--- config.mk ---
export PLATFORM = asap7
export DESIGN_NAME = and4_sweep_ctrl
export DESIGN_NICKNAME = d
export VERILOG_FILES = /design/src/rtl/and4_sweep_ctrl.sv
export SDC_FILE = /design/constraint.sdc
export NUM_CORES = 1
export LEC_CHECK = 0
export BUFFER_PORTS_ARGS = -buffer_cell BUFx4_ASAP7_75t_R
export CAP_MARGIN = 10
export CELL_PAD_IN_SITES_DETAIL_PLACEMENT = 1
export CELL_PAD_IN_SITES_GLOBAL_PLACEMENT = 1
export CORE_ASPECT_RATIO = 1.2
export CORE_MARGIN = 3
export CORE_UTILIZATION = 45
export CORNER = TC
export DETAILED_ROUTE_END_ITERATION = 8
export PLACE_DENSITY = 0.88
export SYNTH_ARGS = -nofsm -noshare
export SYNTH_HDL_FRONTEND = slang
export SYNTH_SLANG_ARGS = --single-unit
export TNS_END_PERCENT = 30
--- constraint.sdc ---
# times in ps, capacitances in fF
create_clock -name clk -period 370 [get_ports clk]
set_input_delay 37 -clock clk [delete_from_list [all_inputs] [get_ports clk]]
set_output_delay 37 -clock clk [all_outputs]
set_load 0.5 [all_outputs]
--- src/rtl/and4_sweep_ctrl.sv ---
// and4_sweep_ctrl: self-test sequencer for a 4-input AND gate.
// Drives all 16 input vectors in ascending order. After each vector has been
// driven for a settle time, the sequencer samples the gate output and compares
// it with a&b&c&d. It reports pass/fail, the mismatch count and the first
// failing vector.
module and4_sweep_ctrl #(
   parameter int SETTLE_CYCLES = 2,
   parameter int CNT_W         = 4
) (
   input  logic       clk,
   input  logic       rst_n,
   input  logic       start,
   input  logic       abort,
   input  logic       f_in,
   output logic       a,
   output logic       b,
   output logic       c,
   output logic       d,
   output logic [3:0] vec_idx,
   output logic       busy,
   output logic       done,
   output logic       pass,
   output logic [4:0] mismatch_cnt,
   output logic [3:0] first_fail_idx,
   output logic       first_fail_vld
);

   typedef enum logic [2:0] {
      IDLE   = 3'd0,
      DRIVE  = 3'd1,
      SETTLE = 3'd2,
      SAMPLE = 3'd3,
      DONE   = 3'd4
   } state_t;

   // Last settle count value before moving to SAMPLE (unused when no settle time)
   localparam logic [CNT_W-1:0] SETTLE_LAST =
      (SETTLE_CYCLES > 0) ? CNT_W'(SETTLE_CYCLES - 1) : '0;
   localparam logic [CNT_W-1:0] CNT_ONE = CNT_W'(1);

   state_t           state;
   logic [CNT_W-1:0] settle_cnt;

   logic       expected;
   logic       miss;
   logic [4:0] cnt_next;

   // The gate inputs are the vector index bits. vec_idx is held at 0 in IDLE
   // and at 15 in DONE, so a..d follow from the same register.
   assign a = vec_idx[3];
   assign b = vec_idx[2];
   assign c = vec_idx[1];
   assign d = vec_idx[0];

   // Compare result and the saturating mismatch count used in SAMPLE
   always_comb begin
      expected = (vec_idx == 4'hF);
      miss     = (f_in != expected);
      cnt_next = mismatch_cnt;
      if (miss && (mismatch_cnt != 5'd16)) begin
         cnt_next = mismatch_cnt + 5'd1;
      end
   end

   // Sweep sequencer. All outputs are registered here.
   always_ff @(posedge clk or negedge rst_n) begin
      if (!rst_n) begin
         state          <= IDLE;
         settle_cnt     <= '0;
         vec_idx        <= 4'd0;
         busy           <= 1'b0;
         done           <= 1'b0;
         pass           <= 1'b0;
         mismatch_cnt   <= 5'd0;
         first_fail_idx <= 4'd0;
         first_fail_vld <= 1'b0;
      end else begin
         case (state)
            IDLE, DONE: begin
               if (start) begin
                  vec_idx        <= 4'd0;
                  mismatch_cnt   <= 5'd0;
                  first_fail_vld <= 1'b0;
                  first_fail_idx <= 4'd0;
                  done           <= 1'b0;
                  pass           <= 1'b0;
                  busy           <= 1'b1;
                  state          <= DRIVE;
               end
            end
            DRIVE: begin
               if (abort) begin
                  state   <= IDLE;
                  vec_idx <= 4'd0;
                  busy    <= 1'b0;
                  done    <= 1'b0;
                  pass    <= 1'b0;
               end else begin
                  settle_cnt <= '0;
                  state      <= (SETTLE_CYCLES > 0) ? SETTLE : SAMPLE;
               end
            end
            SETTLE: begin
               if (abort) begin
                  state   <= IDLE;
                  vec_idx <= 4'd0;
                  busy    <= 1'b0;
                  done    <= 1'b0;
                  pass    <= 1'b0;
               end else begin
                  settle_cnt <= settle_cnt + CNT_ONE;
                  if (settle_cnt == SETTLE_LAST) begin
                     state <= SAMPLE;
                  end
               end
            end
            SAMPLE: begin
               if (abort) begin
                  // abort takes priority: this vector's compare is discarded
                  state   <= IDLE;
                  vec_idx <= 4'd0;
                  busy    <= 1'b0;
                  done    <= 1'b0;
                  pass    <= 1'b0;
               end else begin
                  mismatch_cnt <= cnt_next;
                  if (miss && !first_fail_vld) begin
                     first_fail_idx <= vec_idx;
                     first_fail_vld <= 1'b1;
                  end
                  if (vec_idx == 4'hF) begin
                     state <= DONE;
                     done  <= 1'b1;
                     pass  <= (cnt_next == 5'd0);
                     busy  <= 1'b0;
                  end else begin
                     vec_idx <= vec_idx + 4'd1;
                     state   <= DRIVE;
                  end
               end
            end
            default: begin
               state   <= IDLE;
               vec_idx <= 4'd0;
               busy    <= 1'b0;
               done    <= 1'b0;
               pass    <= 1'b0;
            end
         endcase
      end
   end

endmodule

# Word-level counts from Yosys, hierarchy flattened
# Index checks and enable logic that the tools add are counted.
dict set report word_totals {
  register_bits 24
  input_bits 5
  output_inout_bits 21
  wordCells 81
}
dict set report classes {
  addsub 3
  n_eq_ne 17
  mux 37
  n_reduce_logical 15
}
# op count
set ops {}
lappend ops {{$mux W4} 8}
lappend ops {{$pmux W4 S2} 2}
lappend ops {{$mux W3} 5}
lappend ops {{$mux W5} 3}
lappend ops {{$pmux W3 S4} 1}
lappend ops {{$pmux W4 S3} 1}
lappend ops {{$reduce_and A3 Y1} 4}
lappend ops {{$mux W1} 11}
lappend ops {{$ne A2 B2 Y1 const B} 5}
lappend ops {{$pmux W5 S2} 1}
lappend ops {{$ne A3 B3 Y1 const B} 3}
lappend ops {{$pmux W1 S3} 3}
lappend ops {{$add A4 B1 Y4 const B} 2}
lappend ops {{$eq A3 B2 Y1 const B} 2}
lappend ops {{$add A5 B1 Y5 const B} 1}
lappend ops {{$logic_not A5 Y1} 1}
lappend ops {{$ne A5 B5 Y1 const B} 1}
lappend ops {{$eq A4 B1 Y1 const B} 1}
lappend ops {{$eq A4 B4 Y1 const B} 1}
lappend ops {{$reduce_and A4 Y1} 1}
lappend ops {{$reduce_bool A2 Y1} 2}
lappend ops {{$reduce_or A2 Y1} 2}
lappend ops {{$eq A3 B1 Y1 const B} 1}
lappend ops {{$eq A3 B3 Y1 const B} 1}
lappend ops {{other kinds (8)} 9}

# Longest topological paths before layout
# Gate-level depths: netlist of run 1.
dict set report logic_depth {
  word_depth 8
  depth_mapped 7
  mapped_depth_nobuf 5
}

# Least setup slack after synthesis of run 1
# No wires, ideal clock.
dict set report synth_path {
  kind {reg-to-reg}
  startpoint {register vec_idx[1]}
  endpoint {register pass}
  setup_time_ps 21.5
  arrival_ps 266.2
  required_ps 348.5
  setup_slack_ps 82.3
  path_stages_with_launch 7
  n_path_buf 1
  synth_period_minus_slack_ps 287.7
  path_cell_list {DFFASRHQNx1 OR4x1 XOR2x2 BUFx6f OR3x1 XNOR2x1 AO32x1}
}
dict set report synth_between {
  elab_chain_len 8
  word_cells_on_any_way 10
  classes_between {3 x eq/ne; 4 x mux; 3 x reduce/logical}
}
# item line
set synth_lines {}
lappend synth_lines {{start, declared} 19} ;# output logic [3:0] vec_idx,
lappend synth_lines {{start signal, assigned} 137} ;# vec_idx <= vec_idx + 4'd1;
lappend synth_lines {{$eq A4 B4 Y1 (*)} {57, 131}}
lappend synth_lines {{$ne A1 B1 Y1} 58} ;# miss = (f_in != expected);
lappend synth_lines {{$logic_and A1 B1 Y1} 60} ;# if (miss && (mismatch_cnt != 5'd16)) begin
lappend synth_lines {{$mux W5} 60}
lappend synth_lines {{$logic_not A5 Y1} 134} ;# pass <= (cnt_next == 5'd0);
lappend synth_lines {{$mux W1} 131} ;# if (vec_idx == 4'hF) begin
lappend synth_lines {{$mux W1} 118} ;# if (abort) begin
lappend synth_lines {{$pmux W1 S3} 78} ;# case (state)
lappend synth_lines {{end signal, assigned} 134}
lappend synth_lines {{end, declared} 22} ;# output logic pass,
# Mark *: on every way between the ends. The rest lies on a longest branch, timed or not. The select of a mux whose other input is x is not followed.
# A chain may end at the register's enable or synchronous reset.

# Worst setup path after layout of run 1
dict set report layout_path {
  startpoint {register vec_idx[0]}
  endpoint {register pass}
}
# Same word-level chain as after synthesis.

==> results of run 1 <==
[cells in the final DEF, fill, tap and decap left out, drive strengths merged]
cell and instances:
INV 28, NAND2 6, AO22 1, OAI21 5, NOR2 6, OR3 8
OR2 2, OA31 1, AND5 1, AND4 1, DFFASRHQN 24, OAI22 9
OR5 1, XOR2 3, AND3 4, AND2 4, TIEHI 24, AO32 5
BUF 33, OA211 2, XNOR2 2, NAND3 2, OA22 1, AOI221 1
OR4 7, AO21 14, OA21 6
[power groups by stage]
| stage | combinational (mW) | clock [mW] | sequential (mW) |
|---|---|---|---|
| 2_1_floorplan | 0.122 | 0 | 0.0878 |
| 3_3_place_gp | 0.148 | 0 | 0.0934 |
| 3_5_place_dp | 0.151 | 0 | 0.0941 |
| 4_1_cts | 0.151 | 0.0411 | 0.0920 |
| 5_1_grt | 0.158 | 0.0435 | 0.0937 |
| 6_report | 0.151 | 0.0407 | 0.0922 |
[how the worst min path moves through the flow]
stage,startpoint,to,slack (ps),depth (start not counted)
after floorplan,rst_n,busy,16,0
after global placement,rst_n,settle_cnt[1],50,1
after detailed placement,rst_n,settle_cnt[1],50,1
after CTS,rst_n,settle_cnt[1],3,2
after global routing,rst_n,settle_cnt[1],0.7,2
final,rst_n,settle_cnt[1],3,2
[sequential cells by signal (all words and copies together) (netlist names)]
name / flops
pass: 1
mismatch_cnt: 5
state: 3
first_fail_vld: 1
done: 1
first_fail_idx: 4
vec_idx: 4
settle_cnt: 4
busy: 1
[area by class of cell]
| class | instances | share of cell area (%) |
|---|---|---|
| clock buffer | 4 | 1.49 |
| inverter | 28 | 4.65 |
| multi-input combinational | 92 | 38.4 |
| sequential | 24 | 34.5 |
| tap | 54 | 5.97 |
| tie | 24 | 3.98 |
| timing repair buffer | 29 | 11.0 |
[per-layer routing]
layer / vias to the layer above / GRT usage, %
M6: 0 / 0
M4: 19 / 1.48
M1: 597 / -
M2: 923 / 6.53
M7: - / 0
M5: 0 / 0.882
M3: 81 / 8.94
[cell families after synthesis]
| kind of cell | after synthesis | share of synthesized area, % |
|---|---|---|
| flip-flops | 24 | 42.4 |
| XOR/XNOR | 5 | 3.87 |
| AO/OA/AOI/OAI | 45 | 24.5 |
| buffers and inverters | 40 | 10.1 |
| AND/OR/NAND/NOR | 42 | 18.9 |
| other | 1 | 0.204 |
[worst register-to-register path: cells and delay by family (launching register included)]
| family | cells | stage delay (ps) |
|---|---|---|
| compound gates | 1 | 35 |
| xor+xnor | 2 | 78 |
| flops | 1 | 89 |
| simple gates | 2 | 118 |
[timing repair]
action                    in CTS  in global routing
hold buffers                   1                  0
hold endpoints to repair      24                  0
setup buffers                  0                  0
==> results.cfg, run 1 <==
[logic_synthesis]
synthTopCellsByArea = DFFASRHQNx1 42%, OAI22x1 6.1%, AO21x1 5.7%
ys_warn_count = 1
yosysMostFrequentCell = INVx1
synth.largest_area_cell = DFFASRHQNx1
synth_top_flop_cell = DFFASRHQNx1
avgSynthCellArea_um2 = 0.137
syn_inst = 157
synth_area_um2 = 21.4
synth_common_cells = 28 x INVx1, 24 x DFFASRHQNx1, 14 x AO21x1
ys_types = 29
synth_top_area_share_pct = 42.4
yosysSeqAreaShare_pct = 42.4
ys_seq_elements = 24
async_reset_ff_share_pct = 100

[critical_path]
r2r-end = pass
cp_num_buf_inv = 0
crit_family = simple AND/OR/NAND/NOR gates
slowest_stage = DFFASRHQNx1
reg2reg_from = vec_idx[0]
slowest_delay_ps = 89
worstPathMaxFanout = 11
worstSetupPathType = reg2reg
rr_worst_depth = 5
cp-end-kind = flip-flop
critPathCapture = pass
cp.arrival_ps = 370
crit_required_ps = 418
start_kind = flip-flop
path_cells = OR4x1 > XOR2x2 > OR5x1 > XNOR2x1 > AO32x1
cp.depth = 5
crit_start = vec_idx[0]
reg2reg_slack_ps = 47

[grt]
grt_first_pass_wirelength_um = 805
grt_pass1_vias = 1626
grt_max_degree = 25
grt_usage_pct = 3.74
grt.overflow.total = 0

[timing]
finalHoldViolCount = 0
finClkSkew_ps = 4.14
fmax_mhz = 3100
rsz0062_at_grt = false
timing.final.ws_setup_ps = 47.5
layout_min_cycle_time_ps = 323
fin_setup_tns_ps = 0
worst_pin_slew_ps = 108
finalCritPeriodShare_pct = 87.2
whs_ps = 2.89
slew_violations = 0
setup_viol = 0
slew_headroom_pct = 66.3

[run_status]
status = completed

[layout]
fill_cells = 340
final_area_um2 = 26.4
regArea_um2 = 9.10
fin_nets = 207
areaGrowthSynthToFinish_pct = 22.9
multi_input_area_um2 = 10.1
fin_util_pct = 57.7
final_cells = 255
diodes = 0
drive_above_1_share_pct = 26.4

[detailed_routing]
wl_per_cell_um = 1.96
wl_m2_um = 166
drt_first_iter_violations = 25
routed_via_density = 6.35
firstDrtPassIters = 3
ant_nets = 0
top_layer = M5
wl_m4_um = 38
num_vias = 1620
routed_wl_um = 501
drc = 0
wl_m3_um = 284

[flow_run]
maxCapViolCount = 0

[pwr]
pwr-share-comb_pct = 53.1
switching_share_pct = 42.8
irDropWorstVdd_mv = 1.77
finalPower_uw = 284
powerDensity_nw_per_um2 = 10800
switching_power_uw = 121
pwr-share-clk_pct = 14.4
p_int_uw = 162
leakagePower_nw = 19.8
seqPwrFrac_pct = 32.5

[clock_network]
cts_tree = done
clockBufferDepth = 2
clk_pin_slew_ps = 41
clock_latency_ps = 50
clock_sinks = 24
htreeDepth = 1
post_cts_resized = 0
cts_buffers = 3
root_buffer = BUFx2

[die]
core-area_um2 = 45.7
ios = 26
fp.dieW_um = 12.3
initial_core_util_pct = 47.0
rows = 27
die_h_um = 13.6
dieArea_um2 = 167

[placement]
numPortBuffers = 25
place_congestion = 0.493
dp_hpwl_um = 411
dp_worst_setup_slack_ps = 54.0
placed_area_um2 = 25.9
dp.cells = 250

[hold_path]
hold_path_class = in2async
Note: power is estimated with default switching activity, not from simulation.
==> run 2: changes to the inputs <==
Settings changed: CORE_UTILIZATION 45 to 46, CTS_BUF_LIST set to BUFx4_ASAP7_75t_R, PLACE_DENSITY 0.88 to 0.89.
==> run 2 against run 1 <==
  * Clock skew decreased by 0.62 ps
  * Sequential power increased by 6.4%
  * Register-to-register slack hardly changed
  * Sequential cell count unchanged
  * Fmax up 0.26%
  * Total power decreased by 1.9%
  * Setup slack improved by 0.84 ps
  * Critical path type unchanged
  * First-iteration DRC count increased by 96%
  * Hold slack improved by 0.19 ps
  * Sequential share of layout area up 0.33 points
==> results.cfg, run 2 (synthesis results as in run 1) <==
[layout]
areaGrowthSynthToFinish_pct = 21.8
fin_util_pct = 60.4
multi_input_area_um2 = 10.1
layout_common_cells = 28 x INVx1, 28 x BUFx4, 24 x DFFASRHQNx1, 24 x TIEHIx1, 14 x AO21x1
final_cells = 251
regArea_um2 = 9.10
diodes = 0
largest_register_ffs = 5
regMostFlops = mismatch_cnt
fill_cells = 322
drive_above_1_share_pct = 25.6
final_area_um2 = 26.1
fin_nets = 205

[detailed_routing]
num_vias = 1560
routed_via_density = 6.22
ant_nets = 0
routed_wl_um = 493
wl_m3_um = 266
wl_m4_um = 36
wl_m2_um = 175
firstDrtPassIters = 3
drc = 0
drt_first_iter_violations = 49
wl_per_cell_um = 1.96

[placement]
placed_area_um2 = 25.7
numPortBuffers = 25
dp.cells = 246
dp_hpwl_um = 397
dp_worst_setup_slack_ps = 53.4
place_congestion = 0.493

[grt]
use_m3_pct = 8.04
m4_usage_pct = 1.27
grt_max_degree = 25
grt_pass1_vias = 1553
grt.overflow.total = 0
grt_usage_pct = 3.68
grt_first_pass_wirelength_um = 794
top_usage_layer = M3
gr-usage-m2_pct = 7.33

[clock_network]
cts_tree = done
postCtsSetupBuffers = 0
htreeDepth = 1
cts_buffers = 3
clk_pin_slew_ps = 27
clockBufferDepth = 2
cts_hold_buffers = 1
clock_sinks = 24
root_buffer = BUFx4
post_cts_resized = 0
clock_latency_ps = 54

[timing]
rsz0062_at_grt = false
layout_min_cycle_time_ps = 322
fmax_mhz = 3110
whs_ps = 3.08
fin_setup_tns_ps = 0
timing.final.ws_setup_ps = 48.3
finalCritPeriodShare_pct = 86.9
finClkSkew_ps = 3.52
slew_violations = 0
worst_pin_slew_ps = 112
slew_headroom_pct = 65.0
setup_viol = 0
finalHoldViolCount = 0

[critical_path]
cp.arrival_ps = 371
slowest_stage = DFFASRHQNx1
crit_required_ps = 419
worstSetupPathType = reg2reg
cp-end-kind = flip-flop
start_kind = flip-flop
slowest_delay_ps = 84
path_cells = OR4x1 > XOR2x2 > OR5x1 > XNOR2x1 > AO32x1
worstPathMaxFanout = 11

[die]
ios = 26
core-area_um2 = 43.2
initial_core_util_pct = 49.6
die_h_um = 13.5
dieArea_um2 = 165
rows = 26
fp.dieW_um = 12.2

[run_status]
status = completed

[pwr]
leakagePower_nw = 19.5
irDropWorstVdd_mv = 2.58
powerDensity_nw_per_um2 = 10600
finalPower_uw = 278

[flow_run]
maxCapViolCount = 0

[hold_path]
hold_path_class = in2async
run 2: per-layer routing:
| metal | vias to the layer above | part of all wire, % |
|---|---|---|
| M7 | - | 0 |
| M6 | 0 | 0 |
| M5 | 0 | 3.0 |
| M4 | 17 | 7.3 |
| M3 | 74 | 54 |
| M2 | 876 | 35 |
| M1 | 593 | - |
run 2: layout make-up:
class	instances	share of cell area (%)
clock buffers	3	1.17
repair buffers	27	10.4
tie cells	24	4.02
clock inverters	1	0.279
well taps	52	5.81
inverters	28	4.69
flip-flops and latches	24	34.8
multi-input cells	92	38.8
run 2: worst paths after layout:
kind,start,to,slack (ps),cells after the start
min in group clk,start,state[2],27,3
hold / removal,rst_n,settle_cnt[0],3,2
hold reg to reg,first_fail_vld,first_fail_vld,56,1
setup / recovery,vec_idx[0],pass,48,5
max in group asynchronous,rst_n,state[2],348,2
setup reg to reg,vec_idx[0],pass,48,5
run 2: power breakdown:
| part | total [mW] | switching (mW) | leakage, nW | internal [mW] |
|---|---|---|---|---|
| Combinational | 0.140 | 0.0715 | 15.6 | 0.0684 |
| Sequential | 0.0981 | 0.0249 | 3.50 | 0.0732 |
| Clock | 0.0402 | 0.0242 | 0.435 | 0.0159 |
| Total | 0.278 | 0.121 | 19.5 | 0.158 |
run 2: critical path: cells and delay by family, from the launching register on:
| kind | cells | cell delay [ps] |
|---|---|---|
| AO/OA/AOI/OAI | 1 | 35 |
| flip-flops | 1 | 84 |
| XOR/XNOR | 2 | 78 |
| AND/OR/NAND/NOR | 2 | 118 |
